File: config.mk
export PLATFORM = asap7
export DESIGN_NAME = fetch_ctrl
export DESIGN_NICKNAME = d
export VERILOG_FILES = /design/src/rtl/fetch_pkg.sv /design/src/rtl/fetch_ctrl_bht.sv /design/src/rtl/fetch_ctrl.sv
export SDC_FILE = /design/constraint.sdc
export NUM_CORES = 1
export LEC_CHECK = 0
export BUFFER_PORTS_ARGS = -buffer_cell BUFx2_ASAP7_75t_R
export CORE_UTILIZATION = 37
export CORNER = WC
export DETAILED_ROUTE_END_ITERATION = 6
export PLACE_DENSITY = 0.66
export SLEW_MARGIN = 5
export SYNTH_ARGS = -nofsm -noshare
export SYNTH_HDL_FRONTEND = slang
export SYNTH_SLANG_ARGS = --single-unit
File: constraint.sdc
# times in ps, capacitances in fF
create_clock -name clk -period 2200 [get_ports clk]
set_clock_uncertainty 5 [all_clocks]
set_input_delay 440 -clock clk [delete_from_list [all_inputs] [get_ports clk]]
set_output_delay 440 -clock clk [all_outputs]
set_load 2 [all_outputs]
File: src/rtl/fetch_pkg.sv
// Shared definitions for the fetch stage: branch opcode, 2-bit predictor encodings
// and the B-type immediate decoder.
package fetch_pkg;

  localparam logic [6:0] OPC_BRANCH = 7'b1100011;

  typedef enum logic [1:0] {
    SNT = 2'b00,
    WNT = 2'b01,
    WT  = 2'b10,
    ST  = 2'b11
  } bht_cnt_e;

  // B-type offset: imm[12|10:5] in inst[31:25], imm[4:1|11] in inst[11:7], bit 0 is zero
  function automatic logic [31:0] b_imm(input logic [31:0] inst);
    return {{20{inst[31]}}, inst[7], inst[30:25], inst[11:8], 1'b0};
  endfunction

endpackage

File: src/rtl/fetch_ctrl_bht.sv
// Bimodal branch history table: 2-bit saturating counters, asynchronous read,
// synchronous update. A same-cycle read of the entry being written sees the old value.
module bht
  import fetch_pkg::*;
#(
  parameter int          BHT_ENTRIES = 64,
  parameter logic [1:0]  BHT_INIT    = 2'b01,
  localparam int         IDX         = $clog2(BHT_ENTRIES)
) (
  input  logic           clk,
  input  logic           reset,
  input  logic [IDX-1:0] rd_idx,
  output logic [1:0]     rd_cnt,
  input  logic           wr_en,
  input  logic [IDX-1:0] wr_idx,
  input  logic           wr_taken
);

  logic [1:0] r_cnt [BHT_ENTRIES];

  function automatic logic [1:0] sat_step(input logic [1:0] cnt, input logic up);
    if (up)
      return (cnt == ST) ? ST : cnt + 2'd1;
    else
      return (cnt == SNT) ? SNT : cnt - 2'd1;
  endfunction

  always_ff @(posedge clk or posedge reset) begin
    if (reset) begin
      for (int i = 0; i < BHT_ENTRIES; i++) r_cnt[i] <= BHT_INIT;
    end else if (wr_en) begin
      r_cnt[wr_idx] <= sat_step(r_cnt[wr_idx], wr_taken);
    end
  end

  assign rd_cnt = r_cnt[rd_idx];

endmodule

File: src/rtl/fetch_ctrl.sv
// Fetch-stage sequencer: PC register, next-PC selection, bimodal prediction carried
// alongside IF/ID and ID/EX, and resolved-branch / misprediction counters.
module fetch_ctrl
  import fetch_pkg::*;
#(
  parameter logic [31:0] RESET_PC    = 32'h0000_0000,
  parameter int          BHT_ENTRIES = 64,
  parameter logic [1:0]  BHT_INIT    = 2'b01
) (
  input  logic        clk,
  input  logic        reset,
  input  logic [31:0] if_inst,
  input  logic        id_branch,
  input  logic [31:0] id_target,
  input  logic        ex_stall,
  input  logic        ex_branch,
  input  logic        ex_zero,
  input  logic [31:0] ex_pc,
  input  logic [31:0] ex_target,
  output logic [31:0] if_pc,
  output logic        if_take,
  output logic        mispredict,
  output logic [31:0] br_count,
  output logic [31:0] mp_count
);

  localparam int IDX = $clog2(BHT_ENTRIES);

  logic [31:0] r_pc_p0;
  logic        r_pred_p1;
  logic        r_pred_p2;
  logic [31:0] r_br_count;
  logic [31:0] r_mp_count;

  logic [1:0]  w_rd_cnt;
  logic        w_take;
  logic        w_mispredict;
  logic [31:0] w_next_pc;
  logic        w_pred_p1_nxt;
  logic        w_pred_p2_nxt;

  bht #(
    .BHT_ENTRIES (BHT_ENTRIES),
    .BHT_INIT    (BHT_INIT)
  ) u_bht (
    .clk      (clk),
    .reset    (reset),
    .rd_idx   (r_pc_p0[IDX+1:2]),
    .rd_cnt   (w_rd_cnt),
    .wr_en    (ex_branch),
    .wr_idx   (ex_pc[IDX+1:2]),
    .wr_taken (ex_zero)
  );

  assign w_take       = (if_inst[6:0] == OPC_BRANCH) && w_rd_cnt[1];
  assign w_mispredict = ex_branch && (ex_zero != r_pred_p2);

  // A misprediction overrides the stall: the wrong-path work must be discarded regardless
  always_comb begin
    w_next_pc = r_pc_p0 + 32'd4;
    if (w_mispredict)
      w_next_pc = ex_zero ? ex_target : ex_pc + 32'd4;
    else if (ex_stall)
      w_next_pc = r_pc_p0;
    else if (id_branch)
      w_next_pc = id_target;
    else if (w_take)
      w_next_pc = r_pc_p0 + b_imm(if_inst);
  end

  always_comb begin
    w_pred_p1_nxt = w_take;
    if (w_mispredict)   w_pred_p1_nxt = 1'b0;
    else if (ex_stall)  w_pred_p1_nxt = r_pred_p1;
    else if (id_branch) w_pred_p1_nxt = 1'b0;
    w_pred_p2_nxt = (w_mispredict || ex_stall) ? 1'b0 : r_pred_p1;
  end

  // p0: fetch address, p1: prediction in ID, p2: prediction in EX
  always_ff @(posedge clk or posedge reset) begin
    if (reset) begin
      r_pc_p0    <= RESET_PC;
      r_pred_p1  <= 1'b0;
      r_pred_p2  <= 1'b0;
      r_br_count <= 32'd0;
      r_mp_count <= 32'd0;
    end else begin
      r_pc_p0    <= w_next_pc;
      r_pred_p1  <= w_pred_p1_nxt;
      r_pred_p2  <= w_pred_p2_nxt;
      r_br_count <= r_br_count + {31'd0, ex_branch};
      r_mp_count <= r_mp_count + {31'd0, w_mispredict};
    end
  end

  assign if_pc      = r_pc_p0;
  assign if_take    = w_take;
  assign mispredict = w_mispredict;
  assign br_count   = r_br_count;
  assign mp_count   = r_mp_count;

endmodule

==> flow_metrics.env, run 1 <==
export IMPL_vias_per_cell=8.08
export IMPL_pre_cts_ws_ps=784
export IMPL_fin_crit_sh=0.693
export IMPL_syn2layout_area_growth_pct=12.9
export IMPL_clock_path_buffers=3
export IMPL_path_delay_family="buffers and inverters"
export IMPL_grt_pass1_wl_um=9910
export IMPL_ir_drop_mv=0.634
export IMPL_synth_ff_type="DFFASRHQNx1"
export IMPL_m3_length_um=3310
export IMPL_numCtsBuffers=16
export IMPL_clk_latency_ps=124
export IMPL_cp_common_cell="BUFx2"
export IMPL_antenna_cells=0
export IMPL_clkSlewWorstSetupHoldPaths_ps=22
export IMPL_end_kind="primary output"
export IMPL_async_flop_share=1.00
export IMPL_coreArea_um2=663
export IMPL_slew_violations=0
export IMPL_nets=2369
export IMPL_path_max_fanout=21
export IMPL_outcome="finished, final reports clean"
export IMPL_cp_num_cells=12
export IMPL_clock_sinks=226
export IMPL_max_freq_mhz=656
export IMPL_drive_above_1_share=0.316
export IMPL_drt_total_wl_um=6700
export IMPL_cts_resized=0
export IMPL_cp_required_ps=1755
export IMPL_synth_seq_cells=226
export IMPL_die_w_um=27.9
export IMPL_cts_tree="built"
export IMPL_hold_ws_ps=80.4
export IMPL_synth_area_leaders="DFFASRHQNx1 35%, XNOR2x2 7.7%, AO21x1 6.1%, NAND2x1 5.5%, AOI21x1 4.7%"
export IMPL_whs_path_depth=1
export IMPL_syn_cell_area_um2=248
export IMPL_first_pass_iters=4
export IMPL_drc_errors=0
export IMPL_slowest_stage="DFFASRHQNx1"
export IMPL_p_per_area_mw_per_mm2=1180
export IMPL_synth_avg_cell_area_um2=0.132
export IMPL_seq_area_frac_synth=0.345
export IMPL_grt_pass1_vias=17601
export IMPL_num_vias=20054
export IMPL_hp_class="reg2reg"
export IMPL_p_leak_nw=2620
export IMPL_start_kind="flip-flop"
export IMPL_reg2regPathDepth=13
export IMPL_relSlewSlack=0.131
export IMPL_timing_setup_tns_ps=0
export IMPL_slowest_delay_ps=162
export IMPL_worst_pin_slew_ps=278
export IMPL_hold_violations=0
export IMPL_worst_path_buf_inv=6
export IMPL_arrival_ps=1080
export IMPL_yosysMostFrequentCell="DFFASRHQNx1"
export IMPL_setup_violations=0
export IMPL_grt_max_degree=78
export IMPL_crit_chain="INVx2 -> BUFx2 -> OA211x2 -> AO21x1 -> OR3x1 -> AO33x2 -> AOI211x1 -> BUFx2 -> NAND2x1 -> INVx1 -> BUFx2 -> BUFx2"
export IMPL_wl_per_cell_um=2.70
export IMPL_synthTopCellsByCount="226 x DFFASRHQNx1, 176 x INVx1, 173 x AO21x1, 155 x NAND2x1, 138 x BUFx2"
export IMPL_track_usage=0.0998
export IMPL_rows=95
export IMPL_cap_viol_max_count=0
export IMPL_cts_setup_buffers=0
export IMPL_setup_ws_ps=675
export IMPL_ys_types=38
export IMPL_htreeDepth=1
export IMPL_io_pins=232
export IMPL_dieArea_um2=778
export IMPL_synth_largest_area_cell="DFFASRHQNx1"
export IMPL_gp_congestion=0.624
export IMPL_fp_dieH_um=27.9
export IMPL_drt_iter0_drc=565
export IMPL_place_hpwl_um=4850
export IMPL_initial_utilization=0.374
export IMPL_grt_setup_unrepaired="no"
export IMPL_timing_critical_path_from="if_pc[2]"
export IMPL_synth_top_cell_area_share=0.345
export IMPL_io_buffers=218
export IMPL_grt_overflow=0
export IMPL_syn_inst=1876
export IMPL_criticalPathCategory="reg2out"
export IMPL_r2r_start="if_pc[2]"
export IMPL_wl_m2_um=2360
export IMPL_root_buffer="BUFx8"
export IMPL_ant_nets=0
export IMPL_yosys_warnings=1
export IMPL_m4_length_um=829
export IMPL_hold_path_startpoint="u_bht.r_cnt[55]"
export IMPL_fillers=3287
export IMPL_min_period_ps=1525
export IMPL_ctsHoldBuffers=0
==> report_power, final <==
| part | total, W | leakage, nW | internal, W | switching [W] |
|---|---|---|---|---|
| Combinational | 0.000120 | 1890 | 0.0000576 | 0.0000602 |
| Clock | 0.0000806 | 133 | 0.0000437 | 0.0000368 |
| Sequential | 0.000129 | 597 | 0.000109 | 0.0000203 |
==> flip-flops by register name, summed over array words and instances (netlist names) <==
signal / cells
br_count: 32
r_pred_p2: 1
if_pc: 32
r_pred_p1: 1
u_bht.r_cnt: 128
mp_count: 32
==> routing by layer <==
metal | global-route usage | vias to the layer above
M2 | 0.235 | 11332
M5 | 0.0175 | 2
M6 | 0 | 0
M7 | 0 | -
M3 | 0.208 | 1496
M1 | - | 7056
M4 | 0.0250 | 168
==> cell usage in the layout (no fill, tap or decap), types with 4 or more instances in the layout <==
cell / n
AND2x2: 88
AND3x1: 122
AND4x1: 28
AND5x1: 7
AO21x1: 173
AO221x1: 20
AO22x1: 14
AO32x1: 24
AOI211x1: 8
AOI21x1: 100
AOI22x1: 6
BUFx16f: 14
BUFx2: 251
DFFASRHQNx1: 226
INVx1: 171
INVx2: 4
INVx4: 4
MAJx2: 6
NAND2x1: 155
NOR2x1: 58
OA211x2: 48
OA21x2: 62
OA222x2: 29
OA22x2: 5
OAI21x1: 84
OAI22x1: 5
OR2x2: 42
OR3x1: 49
OR4x1: 28
OR5x1: 23
TIEHIx1: 226
XNOR2x2: 119
XOR2x2: 15
==> through the flow <==
stage / instances / cell area, um^2 / utilization / total power (W)
2_1_floorplan: 2101 / 258 / - / 0.000226
3_3_place_gp: 2454 / 274 / 0.412 / 0.000248
3_5_place_dp: 2454 / 274 / 0.412 / 0.000250
4_1_cts: 2482 / 280 / 0.422 / 0.000330
5_1_grt: 2482 / 280 / 0.422 / 0.000340
6_report: 2482 / 280 / 0.422 / 0.000330
==> layout make-up <==
cell class	instances	area, um^2	share of cell area
Clock inverter	7	0.802	0.00286
Multi-Input combinational cell	1335	145	0.517
Tie cell	226	9.89	0.0353
Tap cell	238	6.94	0.0248
Clock buffer	21	5.70	0.0204
Timing Repair Buffer	253	18.6	0.0664
Sequential cell	226	85.7	0.306
Inverter	176	7.80	0.0279
==> worst paths after layout <==
kind,endpoint,slack (ps)
setup / recovery,if_take,675
hold / removal,u_bht.r_cnt[55],80
setup reg to reg,if_pc[28],1103
hold reg to reg,u_bht.r_cnt[55],80
max in group asynchronous,u_bht.r_cnt[58],1564
min in group asynchronous,u_bht.r_cnt[103],353
==> kinds of logic (layout without fill, tap and decap cells) <==
family | Yosys count | count (layout) | share of synthesized area
adders and majority gates | 7 | 7 | 0.00400
DFF | 226 | 226 | 0.345
xor gates and xnor gates | 134 | 134 | 0.0866
and+or+nand+nor | 606 | 606 | 0.222
buffers and inverters | 314 | 457 | 0.0716
other | 1 | 226 | 0.000176
AOI/OAI and AO/OA | 588 | 588 | 0.270
(Power assumes the default switching activity.)
==> inputs of run 2 (changes only) <==
==> constraint.sdc (replaced) <==
# times in ps, capacitances in fF
create_clock -name clk -period 1445 [get_ports clk]
set_clock_uncertainty 5 [all_clocks]
set_input_delay 289 -clock clk [delete_from_list [all_inputs] [get_ports clk]]
set_output_delay 289 -clock clk [all_outputs]
set_load 2 [all_outputs]
==> flow_metrics.env, run 2 (synthesized netlist as in run 1, its figures left out) <==
export IMPL_cap_viol_max_count=0
export IMPL_crit_chain="INVx2 -> BUFx2 -> AO21x1 -> AO32x1 -> OR3x1 -> AO33x2 -> AOI211x1 -> BUFx2 -> NAND2x1 -> INVx1 -> BUFx2"
export IMPL_most_common_layout_cells="249 x BUFx2, 226 x DFFASRHQNx1, 226 x TIEHIx1"
export IMPL_hold_violations=0
export IMPL_whs_endpoint="r_pred_p2"
export IMPL_track_usage=0.100
export IMPL_numCtsBuffers=15
export IMPL_arrival_ps=800
export IMPL_grt_setup_unrepaired="no"
export IMPL_worst_pin_slew_ps=264
export IMPL_m4_length_um=846
export IMPL_cp_common_cell="BUFx2"
export IMPL_wl_m2_um=2360
export IMPL_start_kind="flip-flop"
export IMPL_place_inst=2457
export IMPL_p_per_area_mw_per_mm2=1760
export IMPL_timing_setup_tns_ps=0
export IMPL_cp_required_ps=1151
export IMPL_fp_dieH_um=27.9
export IMPL_grt_pass1_wl_um=9910
export IMPL_criticalPathCategory="reg2out"
export IMPL_hold_path_startpoint="r_pred_p1"
export IMPL_worst_path_buf_inv=5
export IMPL_outcome="finished, final reports clean"
export IMPL_grt_pass1_vias=17575
export IMPL_r2r_start="if_pc[2]"
export IMPL_die_w_um=27.9
export IMPL_largest_reg_flops=128
export IMPL_reg2reg_to="if_pc[21]"
export IMPL_setup_ws_ps=351
export IMPL_initial_utilization=0.374
export IMPL_rrSetupSlack_ps=485
export IMPL_io_buffers=218
export IMPL_syn2layout_area_growth_pct=12.6
export IMPL_cts_resized=0
export IMPL_vias_per_cell=8.03
export IMPL_ctsHoldBuffers=0
export IMPL_relSlewSlack=0.175
export IMPL_drt_total_wl_um=6710
export IMPL_place_hpwl_um=4860
export IMPL_drive_above_1_share=0.316
export IMPL_num_vias=19929
export IMPL_dieArea_um2=778
export IMPL_whs_path_depth=1
export IMPL_setup_violations=0
export IMPL_first_pass_iters=4
export IMPL_clk_latency_ps=125
export IMPL_rows=95
export IMPL_m3_length_um=3360
export IMPL_coreArea_um2=663
export IMPL_cts_setup_buffers=0
export IMPL_io_pins=232
export IMPL_drc_errors=0
export IMPL_clock_path_buffers=3
export IMPL_clkSlewWorstSetupHoldPaths_ps=23
export IMPL_timing_critical_path_from="if_pc[2]"
export IMPL_htreeDepth=1
export IMPL_ir_drop_mv=0.926
export IMPL_end_kind="primary output"
export IMPL_nets=2371
export IMPL_slew_violations=0
export IMPL_hp_class="reg2reg"
export IMPL_slowest_delay_ps=110
export IMPL_min_period_ps=1094
export IMPL_path_delay_family="buffers and inverters"
export IMPL_cts_tree="built"
export IMPL_grt_overflow=0
export IMPL_stdcell_count=2481
export IMPL_wl_per_cell_um=2.71
export IMPL_pre_cts_ws_ps=269
export IMPL_root_buffer="BUFx8"
export IMPL_ant_nets=0
export IMPL_clock_sinks=226
export IMPL_gp_congestion=0.607
export IMPL_power_w=0.000490
export IMPL_grt_max_degree=65
export IMPL_regMostFlops="u_bht.r_cnt"
export IMPL_reg2regPathDepth=13
export IMPL_fin_crit_sh=0.757
export IMPL_max_freq_mhz=914
export IMPL_p_leak_nw=2610
export IMPL_antenna_cells=0
export IMPL_slowest_stage="DFFASRHQNx1"
export IMPL_path_max_fanout=21
export IMPL_final_common_cell="BUFx2"
export IMPL_drt_iter0_drc=448
[run 2: area by class of cell]
cell class | instances | area (um^2)
fill | 3287 | 384
multi-input combinational | 1335 | 145
sequential | 226 | 85.7
timing repair buffer | 256 | 18.9
tie | 226 | 9.89
inverter | 176 | 7.83
tap | 238 | 6.94
clock buffer | 17 | 4.78
clock inverter | 7 | 0.656
[run 2: worst max-delay path by stage]
stage,end,slack [ps],cells past startpoint
after floorplan,u_bht.r_cnt[0],377,1
after global placement,u_bht.r_cnt[22],269,12
after detailed placement,u_bht.r_cnt[22],269,12
after CTS,if_take,359,11
after global routing,if_take,327,11
final,if_take,351,11
[run 2: routing by layer]
| layer | track usage | vias up | part of all wire |
|---|---|---|---|
| M4 | 0.0273 | 155 | 0.13 |
| M7 | 0 | - | 0.00015 |
| M5 | 0.0116 | 2 | 0.022 |
| M1 | - | 7057 | - |
| M3 | 0.214 | 1446 | 0.50 |
| M6 | 0 | 2 | 0 |
| M2 | 0.232 | 11267 | 0.35 |
[run 2: stage by stage]
step                hold WS [ps]  utilization  cell area (um^2)
finish                      75.4        0.421               279
global route                80.7        0.421               279
CTS                         76.2        0.421               279
detailed placement          79.9        0.413               274
global placement            79.0        0.413               274
floorplan                   75.9            -               258
[run 2: power breakdown]
group	internal, W	switching, W
clock network	0.0000567	0.0000547
logic	0.0000881	0.0000924
registers	0.000165	0.0000306
total	0.000310	0.000178
==> inputs of run 3 (changes only) <==
--- a/config.mk
+++ b/config.mk
@@ -5,11 +5,12 @@
 export SDC_FILE = /design/constraint.sdc
 export NUM_CORES = 1
 export LEC_CHECK = 0
+export ABC_AREA = 1
 export BUFFER_PORTS_ARGS = -buffer_cell BUFx2_ASAP7_75t_R
 export CORE_UTILIZATION = 37
 export CORNER = WC
 export DETAILED_ROUTE_END_ITERATION = 6
-export PLACE_DENSITY = 0.66
+export PLACE_DENSITY = 0.65
 export SLEW_MARGIN = 5
 export SYNTH_ARGS = -nofsm -noshare
 export SYNTH_HDL_FRONTEND = slang
==> constraint.sdc (replaced) <==
# times in ps, capacitances in fF
create_clock -name clk -period 1110 [get_ports clk]
set_clock_uncertainty 5 [all_clocks]
set_input_delay 222 -clock clk [delete_from_list [all_inputs] [get_ports clk]]
set_output_delay 222 -clock clk [all_outputs]
set_load 2 [all_outputs]
==> flow_metrics.env, run 3 <==
export IMPL_top_usage_layer="M2"
export IMPL_seq_area_frac_synth=0.298
export IMPL_relSlewSlack=0.0245
export IMPL_largest_reg_flops=128
export IMPL_io_buffers=218
export IMPL_min_period_ps=973
export IMPL_reg2reg_to="if_pc[28]"
export IMPL_slowest_delay_ps=129
export IMPL_slew_violations=0
export IMPL_path_max_fanout=11
export IMPL_start_kind="flip-flop"
export IMPL_r2r_start="if_pc[2]"
export IMPL_grt_max_degree=78
export IMPL_numCtsBuffers=16
export IMPL_p_per_area_mw_per_mm2=2140
export IMPL_setup_violations=0
export IMPL_async_flop_share=1.00
export IMPL_regMostFlops="u_bht.r_cnt"
export IMPL_clk_latency_ps=125
export IMPL_synth_avg_cell_area_um2=0.122
export IMPL_most_common_layout_cells="346 x INVx1, 317 x NOR2x1, 265 x AOI21x1"
export IMPL_antenna_cells=0
export IMPL_place_hpwl_um=5610
export IMPL_synth_seq_cells=226
export IMPL_ant_nets=0
export IMPL_drc_errors=0
export IMPL_hold_path_startpoint="mp_count[12]"
export IMPL_rows=102
export IMPL_root_buffer="BUFx8"
export IMPL_hp_class="reg2reg"
export IMPL_power_w=0.000685
export IMPL_fin_crit_sh=0.877
export IMPL_drt_total_wl_um=7440
export IMPL_synth_ff_type="DFFASRHQNx1"
export IMPL_initial_utilization=0.375
export IMPL_final_common_cell="INVx1"
export IMPL_cts_setup_buffers=0
export IMPL_worst_pin_slew_ps=312
export IMPL_criticalPathCategory="reg2out"
export IMPL_cts_resized=0
export IMPL_grt_util_m4=0.0226
export IMPL_synthTopCellsByCount="351 x INVx1, 317 x NOR2x1, 265 x AOI21x1, 242 x NAND2x1, 226 x DFFASRHQNx1"
export IMPL_coreArea_um2=766
export IMPL_reg2regPathDepth=15
export IMPL_use_m3=0.195
export IMPL_outcome="finished, final reports clean"
export IMPL_syn_cell_area_um2=287
export IMPL_end_kind="primary output"
export IMPL_track_usage=0.0982
export IMPL_grt_setup_unrepaired="no"
export IMPL_syn2layout_area_growth_pct=11.6
export IMPL_synth_area_leaders="DFFASRHQNx1 30%, AOI21x1 11%, NOR2x1 9.7%, NAND2x1 7.4%, XOR2x2 7.3%"
export IMPL_drt_iter0_drc=302
export IMPL_grt_overflow=0
export IMPL_nets=2885
export IMPL_drive_above_1_share=0.226
export IMPL_grt_pass1_vias=19966
export IMPL_rrSetupSlack_ps=187
export IMPL_yosys_warnings=1
export IMPL_whs_path_depth=1
export IMPL_p_leak_nw=3010
export IMPL_io_pins=232
export IMPL_ys_types=39
export IMPL_clock_path_buffers=3
export IMPL_postPlaceCellArea_um2=315
export IMPL_num_vias=22046
export IMPL_path_delay_family="buffers and inverters"
export IMPL_place_inst=2988
export IMPL_dieArea_um2=891
export IMPL_clkSlewWorstSetupHoldPaths_ps=22
export IMPL_htreeDepth=1
export IMPL_arrival_ps=746
export IMPL_crit_chain="BUFx2 -> NOR2x1 -> BUFx2 -> AOI22x1 -> AOI21x1 -> OAI21x1 -> AOI21x1 -> OAI21x1 -> AOI21x1 -> BUFx2"
export IMPL_die_w_um=29.9
export IMPL_timing_critical_path_from="if_pc[3]"
export IMPL_ctsHoldBuffers=0
export IMPL_timing_setup_tns_ps=0
export IMPL_synth_largest_area_cell="DFFASRHQNx1"
export IMPL_first_pass_iters=4
export IMPL_gp_congestion=0.605
export IMPL_seq_area_um2=85.7
export IMPL_cts_tree="built"
export IMPL_slowest_stage="DFFASRHQNx1"
export IMPL_whs_endpoint="mp_count[12]"
export IMPL_max_freq_mhz=1030
export IMPL_yosysMostFrequentCell="INVx1"
export IMPL_worst_path_buf_inv=3
export IMPL_hold_violations=0
export IMPL_fillers=3893
export IMPL_fp_dieH_um=29.9
export IMPL_ir_drop_mv=0.962
export IMPL_grt_m2_usage=0.238
export IMPL_synth_top_cell_area_share=0.298
export IMPL_cap_viol_max_count=0
export IMPL_cp_required_ps=883
export IMPL_stdcell_count=3012
export IMPL_grt_pass1_wl_um=11100
export IMPL_syn_inst=2354
export IMPL_vias_per_cell=7.32
export IMPL_design_area_um2=320
export IMPL_clock_sinks=226
export IMPL_multi_input_area_um2=177
export IMPL_wl_per_cell_um=2.47
-- run 3: cell count changes after synthesis, sizes merged, moves of 37 or more --
cell / previous run / this run
NOR2: 58 / 321
INV: 176 / 357
AOI21: 100 / 265
XOR2: 15 / 130
XNOR2: 119 / 20
NAND2: 155 / 246
OAI21: 84 / 143
OA211: 48 / 5
OR3: 49 / 7
BUF: 138 / 97
OR2: 42 / 2
AOI22: 6 / 43
-- run 3: worst max-delay path by stage --
stage	end	slack, ps	cells after the start
CTS	if_take	120	10
detailed placement	u_bht.r_cnt[61]	125	13
floorplan	u_bht.r_cnt[0]	109	1
global route	if_take	104	10
finish	if_take	137	10
global placement	u_bht.r_cnt[84]	130	13
-- run 3: metal layers --
layer	share of wire	vias to the layer above	wire length (um)
M7	0.00013	-	1
M6	0	2	0
M5	0.037	2	276
M4	0.11	184	832
M3	0.47	1426	3500
M2	0.38	12325	2830
M1	-	8107	-
-- run 3: cells by family after synthesis --
family	after synthesis	share of synthesized area
adder cells (fa/ha/maj)	1	0.000711
buffers and inverters	454	0.0842
AND/OR/NAND/NOR	858	0.274
AO/OA/AOI/OAI	664	0.259
other	1	0.000152
flip-flops	226	0.298
XOR/XNOR	150	0.0838
-- run 3: stage by stage --
step                hold slack (ps)  setup slack, ps  utilization
detailed placement             88.7              125        0.411
global route                   93.7              104        0.418
CTS                            89.5              120        0.418
finish                         90.1              137        0.418
floorplan                      83.3              109            -
global placement               86.7              130        0.411
-- run 3: worst reg2reg max path, stage delays in order, from the launching register on --
cell	delay [ps]
DFFASRHQNx1	94
BUFx3	111
NOR2x2	107
BUFx2	92
NAND2x1	43
OAI21x1	23
OAI21x1	24
AOI21x1	20
OAI21x1	27
AOI21x1	19
OAI21x1	106
BUFx5	102
NOR2x1	45
OAI21x1	31
NAND2x1	19
AOI21x1	23
-- run 3: report_power, final --
group / internal, W / switching (W) / leakage, nW / total (W)
registers: 0.000195 / 0.0000210 / 522 / 0.000216
logic: 0.000122 / 0.000193 / 2370 / 0.000317
clock network: 0.0000817 / 0.0000695 / 122 / 0.000151
-- run 3: cell type report --
| type | instances | area share |
|---|---|---|
| multi-input combinational | 1673 | 0.553 |
| sequential | 226 | 0.267 |
| timing repair buffer | 250 | 0.0581 |
| inverter | 357 | 0.0495 |
| tie | 226 | 0.0308 |
| tap | 256 | 0.0233 |
| clock buffer | 21 | 0.0172 |
| clock inverter | 3 | 0.000819 |
